`src/rtl/alu_pipe.sv`:
```
// alu_pipe: two-stage pipelined ALU with valid/ready handshakes on input and output.
// Stage 1 holds the accepted operation; stage 2 holds the computed result and flags.
// Flags are packed as {err, ovf, carry, neg, zero}.
// Optional macro ALU_PIPE_SHIFT_EN adds SLL/SRL/SRA (opcodes 0100/0101/0110);
// without it those opcodes are illegal and no shifter is built.
module alu_pipe #(
    parameter int WIDTH = 32
) (
    input  logic             clk,
    input  logic             rst_n,
    input  logic             in_valid,
    output logic             in_ready,
    input  logic [3:0]       op,
    input  logic [WIDTH-1:0] a,
    input  logic [WIDTH-1:0] b,
    output logic             out_valid,
    input  logic             out_ready,
    output logic [WIDTH-1:0] c,
    output logic [4:0]       flags
);

    localparam logic [3:0] OP_ADD  = 4'b0000;
    localparam logic [3:0] OP_SUB  = 4'b0001;
    localparam logic [3:0] OP_AND  = 4'b1000;
    localparam logic [3:0] OP_OR   = 4'b1001;
    localparam logic [3:0] OP_XOR  = 4'b1010;
    localparam logic [3:0] OP_XNOR = 4'b1011;
`ifdef ALU_PIPE_SHIFT_EN
    localparam logic [3:0] OP_SLL  = 4'b0100;
    localparam logic [3:0] OP_SRL  = 4'b0101;
    localparam logic [3:0] OP_SRA  = 4'b0110;
    localparam int         SHW     = $clog2(WIDTH);
`endif

    logic             s1_valid;
    logic [3:0]       s1_op;
    logic [WIDTH-1:0] s1_a;
    logic [WIDTH-1:0] s1_b;

    logic             s2_load;
    logic             s1_advance;

    logic [WIDTH:0]   sum;
    logic [WIDTH:0]   diff;
    logic [WIDTH-1:0] res;
    logic             res_carry;
    logic             res_ovf;
    logic             res_err;
    logic             res_zero;

    // Stage 2 can take a new result when it is empty or its current result leaves this cycle;
    // stage 1 moves forward under exactly that condition, so in_ready sees a full-rate path.
    assign s2_load    = !out_valid || out_ready;
    assign s1_advance = s1_valid && s2_load;
    assign in_ready   = !s1_valid || s1_advance;

    // Extra top bit captures carry-out for ADD and borrow for SUB.
    assign sum  = {1'b0, s1_a} + {1'b0, s1_b};
    assign diff = {1'b0, s1_a} - {1'b0, s1_b};

`ifdef ALU_PIPE_SHIFT_EN
    // Shifts run on a one-bit-extended operand so the last bit shifted out lands in the extra bit.
    logic [SHW-1:0] sh_amt;
    logic [WIDTH:0] sll_ext;
    logic [WIDTH:0] srl_ext;
    logic [WIDTH:0] sra_ext;

    assign sh_amt  = s1_b[SHW-1:0];
    assign sll_ext = {1'b0, s1_a} << sh_amt;
    assign srl_ext = {s1_a, 1'b0} >> sh_amt;
    assign sra_ext = $signed({s1_a, 1'b0}) >>> sh_amt;
`endif

    // Compute the result and raw flags for whatever operation sits in stage 1.
    always_comb begin
        res       = '0;
        res_carry = 1'b0;
        res_ovf   = 1'b0;
        res_err   = 1'b0;
        case (s1_op)
            OP_ADD: begin
                res       = sum[WIDTH-1:0];
                res_carry = sum[WIDTH];
                res_ovf   = (s1_a[WIDTH-1] == s1_b[WIDTH-1]) && (sum[WIDTH-1] != s1_a[WIDTH-1]);
            end
            OP_SUB: begin
                res       = diff[WIDTH-1:0];
                res_carry = !diff[WIDTH];
                res_ovf   = (s1_a[WIDTH-1] != s1_b[WIDTH-1]) && (diff[WIDTH-1] != s1_a[WIDTH-1]);
            end
            OP_AND:  res = s1_a & s1_b;
            OP_OR:   res = s1_a | s1_b;
            OP_XOR:  res = s1_a ^ s1_b;
            OP_XNOR: res = ~(s1_a ^ s1_b);
`ifdef ALU_PIPE_SHIFT_EN
            OP_SLL: begin
                res       = sll_ext[WIDTH-1:0];
                res_carry = sll_ext[WIDTH];
            end
            OP_SRL: begin
                res       = srl_ext[WIDTH:1];
                res_carry = srl_ext[0];
            end
            OP_SRA: begin
                res       = sra_ext[WIDTH:1];
                res_carry = sra_ext[0];
            end
`endif
            default: res_err = 1'b1;
        endcase
    end

    // An illegal op returns c = 0 but must not report zero.
    assign res_zero = (res == '0) && !res_err;

    // Stage 1: capture the operation on accept; empties when its op moves on and nothing new arrives.
    always_ff @(posedge clk or negedge rst_n) begin
        if (!rst_n) begin
            s1_valid <= 1'b0;
            s1_op    <= '0;
            s1_a     <= '0;
            s1_b     <= '0;
        end else if (in_ready) begin
            s1_valid <= in_valid;
            if (in_valid) begin
                s1_op <= op;
                s1_a  <= a;
                s1_b  <= b;
            end
        end
    end

    // Stage 2: register result and flags when stage 1 advances; hold them while stalled.
    always_ff @(posedge clk or negedge rst_n) begin
        if (!rst_n) begin
            out_valid <= 1'b0;
            c         <= '0;
            flags     <= '0;
        end else if (s2_load) begin
            out_valid <= s1_valid;
            if (s1_valid) begin
                c     <= res;
                flags <= {res_err, res_ovf, res_carry, res[WIDTH-1], res_zero};
            end
        end
    end

endmodule

```
`config.mk`:
```
export PLATFORM = ihp-sg13g2
export DESIGN_NAME = alu_pipe
export DESIGN_NICKNAME = d
export VERILOG_FILES = /design/src/rtl/alu_pipe.sv
export SDC_FILE = /design/constraint.sdc
export NUM_CORES = 1
export LEC_CHECK = 0
export ABC_AREA = 0
export BUFFER_PORTS_ARGS = -buffer_cell sg13g2_buf_2
export CORE_ASPECT_RATIO = 1.4
export CORE_MARGIN = 18
export CORE_UTILIZATION = 51
export CTS_CLUSTER_DIAMETER = 40
export DETAILED_ROUTE_END_ITERATION = 10
export GPL_TIMING_DRIVEN = 0
export PLACE_DENSITY = 0.71
export SYNTH_ARGS = -nofsm -noshare
export SYNTH_HDL_FRONTEND = slang
export SYNTH_SLANG_ARGS = --single-unit
```
`constraint.sdc`:
```
create_clock -name clk -period 7.8 [get_ports clk]
set_input_delay 1.95 -clock clk [delete_from_list [all_inputs] [get_ports clk]]
set_output_delay 1.95 -clock clk [all_outputs]
set_load 0.02 [all_outputs]
```
==> results of run 1 <==
[sequential cells by signal (all words and copies together) (netlist names)]
| name | flops |
|---|---|
| s1_a | 32 |
| s1_b | 32 |
| c | 31 |
| flags | 5 |
| s1_op | 4 |
| out_valid | 1 |
| s1_valid | 1 |
[power by group]
group | switching (W) | total, W | internal (W)
Sequential | 0.0000314 | 0.000893 | 0.000862
Clock | 0.000173 | 0.000483 | 0.000310
Combinational | 0.000592 | 0.000974 | 0.000381
Total | 0.000796 | 0.00235 | 0.00155
[kinds of logic (layout without fill, tap and decap cells)]
group,count (synthesis),after routing
AO/OA/AOI/OAI,369,369
XOR/XNOR,66,66
buffers and inverters,200,451
flip-flops,106,106
multiplexers,93,93
AND/OR/NAND/NOR,509,509
[layout make-up]
cell class | instances | share of cell area (%)
sequential | 106 | 25.5
clock buffer | 17 | 3.68
inverter | 52 | 1.39
clock inverter | 6 | 0.160
timing repair buffer | 228 | 9.10
multi-input combinational | 1037 | 54.3
buffer | 148 | 5.85
[critical path, delay by kind of cell, from the launching register on]
| kind | cells | cell delay, ps |
|---|---|---|
| AO/OA/AOI/OAI | 1 | 110 |
| buffers and inverters | 12 | 2340 |
| flip-flops | 1 | 180 |
| AND/OR/NAND/NOR | 7 | 1530 |
[synth_stat cells]
cell type  instances
a21o_1            45
a21oi_1           75
a21oi_2            1
a221oi_1          38
a22oi_1           51
and2_1            19
and3_1            10
and4_1             6
buf_1            118
buf_2             20
buf_4              9
buf_8              1
dfrbpq_1         106
inv_1             52
mux2_1            93
nand2_1          122
nand2_2            1
nand2b_1          43
nand3_1           37
nand3b_1           5
nand4_1           25
nor2_1            81
nor2_2             1
nor2b_1           31
nor3_1            47
nor3_2             3
nor4_1            28
nor4_2             2
o21ai_1          159
or2_1             22
or3_1             12
or4_1             14
xnor2_1           33
xor2_1            33
[worst max-delay path by stage]
stage                   start        to  slack, ps  cells past startpoint
floorplan           out_ready  in_ready       3680                      1
global placement    out_ready  in_ready       3530                      3
detailed placement  out_ready  flags[0]       3520                     15
CTS                 out_ready  in_ready       3530                      3
global route         s1_op[0]  flags[0]       3290                     20
finish               s1_op[0]  flags[0]       3500                     20
[routing by layer]
layer,share of wire (%),track usage [%]
Metal2,48,34.5
Metal3,39,18.4
Metal4,13,2.10
Metal5,0.18,0
[per-stage QoR]
stage / cell area (um2) / util, % / hold WS, ps
finish: 20400 / 59.2 / 279
global route: 20400 / 59.2 / 295
CTS: 20400 / 59.2 / 283
detailed placement: 19600 / 56.9 / 275
global placement: 18700 / 54.4 / 272
floorplan: 17700 / - / 284
==> impl_metrics.ini, run 1 <==
[run_status]
status = complete, but fails checks
violations = fanout limit

[synth]
synth_compound_area_share_pct = 21.5
syn-cell-area_um2 = 17700
ys_top_cells_by_area = dfrbpq_1 (29%), mux2_1 (9.5%), o21ai_1 (8.1%), nand2_1 (5.0%), buf_1 (4.8%)
synth.area.mux_share_pct = 9.52
postSynthCellCount = 1343
synth_seq_area_share_pct = 29.3
avgSynthCellArea_um2 = 13.2
ys_seq_elements = 106
syn_nets = 1415
yosysWarningCount = 1
synth-xor-area-share_pct = 5.40
synth_top_area_cell = dfrbpq_1
synth.top_cell.area_share_pct = 29.3
synth_comb_area_leader = simple AND/OR/NAND/NOR gates
synthSimpleGateAreaFrac_pct = 26.0
yosysUniqueCellTypes = 34

[layout]
instances_no_fill = 1594
diodes = 0
layout-drive-gt1-share_pct = 10.4
multi_input_area_um2 = 11100
final_cell_mix = buf_1 (236), o21ai_1 (159), buf_2 (130), nand2_1 (122), dfrbpq_1 (106)
final_common_cell = buf_1
fin_nets = 1662
areaGrowthSynthToFinish_pct = 14.9
regArea_um2 = 5190
fillers = 1975

[die]
dieHeight_um = 257
chipWidth_um = 194
dieArea_um2 = 49700
fp-row-count = 58
tap_cells = 0
coreArea_um2 = 34400
start_util_pct = 51.5
io_pins = 111

[power_and_ir_drop]
p_leak_nw = 977
power_w = 0.00235
peakVddDrop_uv = 5580
power.density_nw_per_um2 = 115

[drt]
wl_per_cell_um = 31.4
metal2_length_mm = 24.2
drt-pass1-iter-count = 5
vias = 11200
finalWirelength_mm = 50.0
drc = 0
drt_iter0_markers = 1078
via_per_inst = 7.04
dr_wl_metal3_mm = 19.3
wl_metal4_mm = 6.34
ant_nets = 0

[worst_setup_path]
worst_ep_required_time_ps = 7980
path_cells = buf_1 -> buf_1 -> buf_1 -> buf_1 -> buf_1 -> buf_1 -> buf_1 -> buf_1 -> buf_1 -> buf_1 -> buf_1 -> buf_1 -> nor2_1 -> and4_1 -> nor4_1 -> nand4_1 -> nor4_1 -> and4_1 -> nand4_1 -> o21ai_1
critical_path.most_common_cell = buf_1
crit_path_end_kind = register
r2r_setup_slack_ps = 3500
r2r_start = s1_op[0]
crit_type = register to register
slowest_stage = nor4_1
critPathMaxStageDelay_ps = 350
r2r-end = flags[0]
path_max_fanout = 8
crit_arrival_ps = 4480
r2r_cells = 20
start_kind = register

[grt]
grt_first_pass_wirelength_mm = 74.6
grt-ovfl-total = 0
track_usage_pct = 13.3
grt_pass1_vias = 10400
antenna_found_initial = 0
grt_max_degree = 17

[clocking]
cts-root-buf = buf_8
post-cts-setup-buffer-count = 0
clock-sinks = 106
clockBufferDepth = 2
numCtsBuffers = 17
clk_pin_slew_ps = 30
cts_tree = done
cts_max_level = 4
clk_latency_ps = 310
cts_resized = 0
cts_hold_buf = 0

[hold_path]
hp-class = register to register
min_path_cells = 2
worstHoldStart = c[11]
holdPathEnd = c[11]

[timing]
hold_viol = 0
worstMarginPinSlew_ps = 488
setup_violations = 0
fin_crit_ps = 4300
drv_fanout = 1
finalMaxSlewViolations = 0
fmax_mhz = 233
finalCritPeriodShare_pct = 55.1
rsz0062_at_grt = no
tns_ps = 0
slew_headroom_pct = 80.6
setup_ws_ps = 3500
worst_clock_skew_ps = 13.1

[run]
maxCapViolations = 0

[placement]
placed_cells = 1571
place_congestion = 0.507
place_ws_ps = 3520
place.detailed.hpwl_mm = 40.6
numPortBuffers = 110
Note: power is estimated with default switching activity, not from simulation.
==> run 2: changes to the inputs <==
--- a/config.mk
+++ b/config.mk
@@ -13,7 +13,7 @@
 export CTS_CLUSTER_DIAMETER = 40
 export DETAILED_ROUTE_END_ITERATION = 10
 export GPL_TIMING_DRIVEN = 0
-export PLACE_DENSITY = 0.71
+export PLACE_DENSITY = 0.74
 export SYNTH_ARGS = -nofsm -noshare
 export SYNTH_HDL_FRONTEND = slang
 export SYNTH_SLANG_ARGS = --single-unit
==> constraint.sdc (replaced) <==
create_clock -name clk -period 3.7 [get_ports clk]
set_input_delay 0.925 -clock clk [delete_from_list [all_inputs] [get_ports clk]]
set_output_delay 0.925 -clock clk [all_outputs]
set_load 0.02 [all_outputs]
==> run 2 against run 1 <==
The flow still finishes with violations (fanout limit). Clock skew up 0.78 ps. Clock power increased by 110%. Combinational power is 110% higher. Critical path depth decreased by 2. Largest power group unchanged. Largest cell class unchanged. Maximum frequency is 22% higher. Non-clock buffer count is 2 higher. Register-to-register slack lost 3300 ps.
==> impl_metrics.ini, run 2 (same netlist as run 1, synthesis figures left out) <==
[clocking]
cts_tree = done
cts-root-buf = buf_8
clockBufferDepth = 2
clk_pin_slew_ps = 30
numCtsBuffers = 17
clk_latency_ps = 310
clock-sinks = 106
cts_max_level = 4

[die]
io_pins = 111
dieArea_um2 = 49700
dieHeight_um = 257
start_util_pct = 51.5
fp-row-count = 58
chipWidth_um = 194
tap_cells = 0
coreArea_um2 = 34400

[timing]
fin_crit_ps = 3520
hold_viol = 0
rsz0062_at_grt = no
finalCritPeriodShare_pct = 95.0
setup_ws_ps = 183
finalMaxSlewViolations = 0
fmax_mhz = 284
setup_violations = 0
worstMarginPinSlew_ps = 462
slew_headroom_pct = 81.6
drv_fanout = 1
worst_clock_skew_ps = 13.9

[drt]
metal2_length_mm = 23.9
dr_wl_metal3_mm = 19.1
wl_per_cell_um = 31.2
wl_metal4_mm = 6.70
via_per_inst = 7.13
vias = 11400
drt_iter0_markers = 1065
finalWirelength_mm = 49.8
drc = 0
ant_nets = 0
drt-pass1-iter-count = 5

[power_and_ir_drop]
p_switching_w = 0.00167
p_int_w = 0.00328
p_leak_nw = 975
peakVddDrop_uv = 5270
power.density_nw_per_um2 = 243
clkPwrFrac_pct = 20.4
power_w = 0.00496
switching_share_pct = 33.8
seq_power_share_pct = 38.0
p_comb_share_pct = 41.5

[worst_setup_path]
start_kind = register
path_cells = buf_4 -> buf_1 -> xnor2_1 -> nor4_1 -> nand2_1 -> a21oi_2 -> nor4_1 -> nor3_1 -> a221oi_1 -> or3_1 -> buf_1 -> mux2_1 -> a221oi_1 -> nand4_1 -> nor4_1 -> and4_1 -> nand4_1 -> o21ai_1
slowest_stage = nor3_1
r2r_setup_slack_ps = 180
crit_arrival_ps = 3690
critical_path.most_common_cell = nor4_1
path_max_fanout = 8
critPathMaxStageDelay_ps = 270
critPathTopFamily = simple AND/OR/NAND/NOR gates
worst_ep_required_time_ps = 3880
crit_buf_inv = 3
crit_path_end_kind = register
crit_type = register to register

[grt]
grt_max_degree = 17
antenna_found_initial = 0
grt_pass1_vias = 10300
grt_first_pass_wirelength_mm = 74.1
track_usage_pct = 13.2
grt-ovfl-total = 0

[placement]
numPortBuffers = 110
place.detailed.hpwl_mm = 40.4
placed_cells = 1571
place_ws_ps = -325
place_congestion = 0.522

[run_status]
status = complete, but fails checks
violations = fanout limit

[layout]
fin_util_pct = 59.3
reg_top3 = s1_a (32), s1_b (32), c (31)
areaGrowthSynthToFinish_pct = 15.1
instances_no_fill = 1596
fin_nets = 1664
final_common_cell = buf_1
final_cell_mix = buf_1 (229), o21ai_1 (159), buf_2 (138), nand2_1 (122), dfrbpq_1 (106)
diodes = 0
fillers = 1946
layout-drive-gt1-share_pct = 11.0

[hold_path]
hp-class = register to register

[run]
maxCapViolations = 0
[run 2: changes by cell type in the layout (fill, tap and decap cells not counted), sizes merged]
cell and delta:
buf +2
[run 2: metrics by stage]
step	instance area, um2	hold slack (ps)	setup TNS [ps]
6_report	20400	286	0
5_1_grt	20400	299	0
4_1_cts	20400	285	0
3_5_place_dp	19600	276	-328
3_3_place_gp	18700	271	0
2_1_floorplan	17700	284	0
[run 2: layer usage]
metal / up-vias / part of all wire [%] / global-route usage, %
Metal1: 5339 / - / -
Metal2: 5223 / 48 / 34.3
Metal3: 793 / 38 / 18.0
Metal4: 20 / 13 / 2.33
Metal5: - / 0.24 / 0
[run 2: repair_timing]
| item | CTS | global route |
|---|---|---|
| setup buffers | 1 | 1 |
| pin swaps | 1 | 1 |
| hold buffers | 0 | 0 |
| cloned | 0 | 0 |
| gates resized for setup | 5 | 6 |
| setup endpoints to repair | 2 | 2 |
[run 2: worst paths after layout]
check                      depth (start not counted)        to    start
max in group asynchronous                          5  s1_a[15]    rst_n
min                                                2     c[20]    c[20]
min reg2reg                                        2     c[20]    c[20]
max                                               18  flags[0]  s1_a[9]
max reg2reg                                       18  flags[0]  s1_a[9]
min in group asynchronous                          2   s1_b[9]    rst_n
[run 2: cell type report]
class / count / area, um2 / area share, %
Sequential cell: 106 / 5190 / 25.4
Clock inverter: 6 / 32.7 / 0.160
Clock buffer: 17 / 749 / 3.67
Multi-Input combinational cell: 1037 / 11100 / 54.2
Buffer: 148 / 1190 / 5.84
Inverter: 52 / 283 / 1.39
Timing Repair Buffer: 230 / 1890 / 9.26
[run 2: worst min-delay path, delay by kind of cell (launching register included)]
kind / cells / cell delay (ps)
simple gates: 1 / 40
compound gates: 1 / 40
flops: 1 / 180
[run 2: power by group through the flow]
| stage | clock [W] | combinational [W] | sequential [W] |
|---|---|---|---|
| 3_5_place_dp | 0 | 0.00200 | 0.00190 |
| 5_1_grt | 0.00107 | 0.00223 | 0.00190 |
| 4_1_cts | 0.00103 | 0.00202 | 0.00188 |
| 3_3_place_gp | 0 | 0.00187 | 0.00190 |
| 6_report | 0.00101 | 0.00206 | 0.00188 |
| 2_1_floorplan | 0 | 0.00133 | 0.00195 |
==> run 3: changes to the inputs <==
--- a/config.mk
+++ b/config.mk
@@ -8,12 +8,14 @@
 export ABC_AREA = 0
 export BUFFER_PORTS_ARGS = -buffer_cell sg13g2_buf_2
 export CORE_ASPECT_RATIO = 1.4
-export CORE_MARGIN = 18
+export CORE_MARGIN = 20
 export CORE_UTILIZATION = 51
+export CTS_BUF_LIST = sg13g2_buf_4
 export CTS_CLUSTER_DIAMETER = 40
 export DETAILED_ROUTE_END_ITERATION = 10
 export GPL_TIMING_DRIVEN = 0
 export PLACE_DENSITY = 0.74
+export SETUP_SLACK_MARGIN = 0.3
 export SYNTH_ARGS = -nofsm -noshare
 export SYNTH_HDL_FRONTEND = slang
 export SYNTH_SLANG_ARGS = --single-unit
==> run 3 against run 2 <==
The flow still finishes with violations (fanout limit). First-iteration DRC count rose by 4.8%. Setup slack improved by 270 ps. Routed wire length rose by 0.51%. Sequential share of layout area rose by 0.23 points. Maximum frequency rose by 8.4%. Non-clock buffer count rose by 24.
==> impl_metrics.ini, run 3 (same netlist as run 1, synthesis figures left out) <==
[worst_setup_path]
crit_path_end_kind = register
critPathTopFamily = simple AND/OR/NAND/NOR gates
critical_path.most_common_cell = buf_1
slowest_stage = or4_1
crit_arrival_ps = 3430
crit_start = s1_a[9]
start_kind = register
crit_type = register to register
path_cells = buf_4 -> buf_1 -> xnor2_1 -> buf_1 -> nor4_2 -> nand2_1 -> a21oi_2 -> nor3_2 -> o21ai_1 -> a221oi_1 -> buf_2 -> buf_1 -> or4_1 -> nand4_1 -> buf_4 -> buf_1 -> mux2_1 -> nand4_1 -> a221oi_1 -> and4_1 -> nand4_1 -> o21ai_1
r2r-end = flags[0]
crit_path_end = flags[0]
critPathMaxStageDelay_ps = 210
crit_buf_inv = 7
r2r_setup_slack_ps = 460
cp.depth = 22
worst_ep_required_time_ps = 3880
r2r_start = s1_a[9]
r2r_cells = 22
path_max_fanout = 8

[run]
maxCapViolations = 0

[timing]
fin_crit_ps = 3240
fmax_mhz = 308
finalCritPeriodShare_pct = 87.7
worst_clock_skew_ps = 12.3
tns_ps = 0
setup_violations = 0
hold_viol = 0
rsz0062_at_grt = no
worstMarginPinSlew_ps = 443
finalMaxSlewViolations = 0
drv_fanout = 1
setup_ws_ps = 456
hold_ws_ps = 291
slew_headroom_pct = 82.3

[placement]
place_ws_ps = -323
numPortBuffers = 110
place.detailed.hpwl_mm = 40.5
place_congestion = 0.517

[layout]
final_cell_mix = buf_1 (239), o21ai_1 (159), buf_2 (148), nand2_1 (122), dfrbpq_1 (106)
fin_nets = 1688
fillers = 1938
fin_util_pct = 59.8
layout-drive-gt1-share_pct = 12.3
reg_top3 = s1_a (32), s1_b (32), c (31)
diodes = 0
areaGrowthSynthToFinish_pct = 14.1
multi_input_area_um2 = 11200
regArea_um2 = 5190
final_common_cell = buf_1

[die]
fp-row-count = 57
dieArea_um2 = 51500
chipWidth_um = 198
tap_cells = 0
start_util_pct = 52.4
io_pins = 111
dieHeight_um = 261
coreArea_um2 = 33800

[power_and_ir_drop]
p_switching_w = 0.00161
p_leak_nw = 935
p_comb_share_pct = 47.6
seq_power_share_pct = 42.2
clkPwrFrac_pct = 10.2
p_int_w = 0.00283
peakVddDrop_uv = 6080
power.density_nw_per_um2 = 219
switching_share_pct = 36.3

[grt]
grt_first_pass_wirelength_mm = 74.4
grt_pass1_vias = 10300
grt_max_degree = 17
antenna_found_initial = 0
grt-ovfl-total = 0
track_usage_pct = 12.7

[clocking]
clk_latency_ps = 320
clk_pin_slew_ps = 50
numCtsBuffers = 17
cts-root-buf = buf_4
cts_tree = done
cts_max_level = 4
clock-sinks = 106
clockBufferDepth = 2

[drt]
wl_per_cell_um = 30.9
via_per_inst = 7.10
vias = 11500
drt_iter0_markers = 1116
ant_nets = 0
drt-pass1-iter-count = 5
finalWirelength_mm = 50.1
drc = 0

[run_status]
status = complete, but fails checks
violations = fanout limit

[hold_path]
min_path_cells = 2
hp-class = register to register
run 3: power by group through the flow:
stage                     sequential [W]  combinational [W]  clock [W]
after floorplan                  0.00195            0.00133          0
after global placement           0.00189            0.00188          0
after detailed placement         0.00190            0.00201          0
after CTS                        0.00187            0.00203   0.000459
after global routing             0.00189            0.00229   0.000495
final                            0.00187            0.00211   0.000451
run 3: what timing repair did:
| item | in CTS | in global routing |
|---|---|---|
| gates cloned | 0 | 0 |
| setup buffers | 1 | 24 |
| pin swaps | 5 | 21 |
| endpoints found under the setup margin | 8 | 5 |
| gates resized for setup | 13 | 24 |
| hold buffers | 0 | 0 |
run 3: layer usage:
metal   up-vias  track usage (%)  part of all wire (%)  wire length (um)
Metal5        -                0                  0.15                75
Metal4       11             1.61                    13              6640
Metal3      830             17.4                    39             19400
Metal2     5278             33.6                    48             23900
Metal1     5378                -                     -                 -
run 3: worst min-delay path, cell delays in order (launching register included):
cell	delay, ps
dfrbpq_1	190
nand2_1	40
o21ai_1	40
run 3: final cells by class:
type | count | area share (%)
multi-input cells | 1037 | 55.2
flip-flops and latches | 106 | 25.7
repair buffers | 254 | 10.5
plain buffers | 148 | 5.92
inverters | 52 | 1.40
clock buffers | 17 | 1.22
clock inverters | 6 | 0.161
run 3: worst min path at each step:
stage	from	endpoint
floorplan	s1_valid	out_valid
global placement	c[4]	c[4]
detailed placement	c[22]	c[22]
CTS	c[4]	c[4]
global route	c[24]	c[24]
finish	c[24]	c[24]
run 3: stage by stage:
| stage | power (W) | instances | area [um2] |
|---|---|---|---|
| 6_report | 0.00444 | 1620 | 20200 |
| 3_5_place_dp | 0.00390 | 1572 | 19600 |
| 3_3_place_gp | 0.00377 | 1453 | 18700 |
| 2_1_floorplan | 0.00327 | 1343 | 17700 |
| 5_1_grt | 0.00467 | 1620 | 20200 |
| 4_1_cts | 0.00436 | 1596 | 19900 |
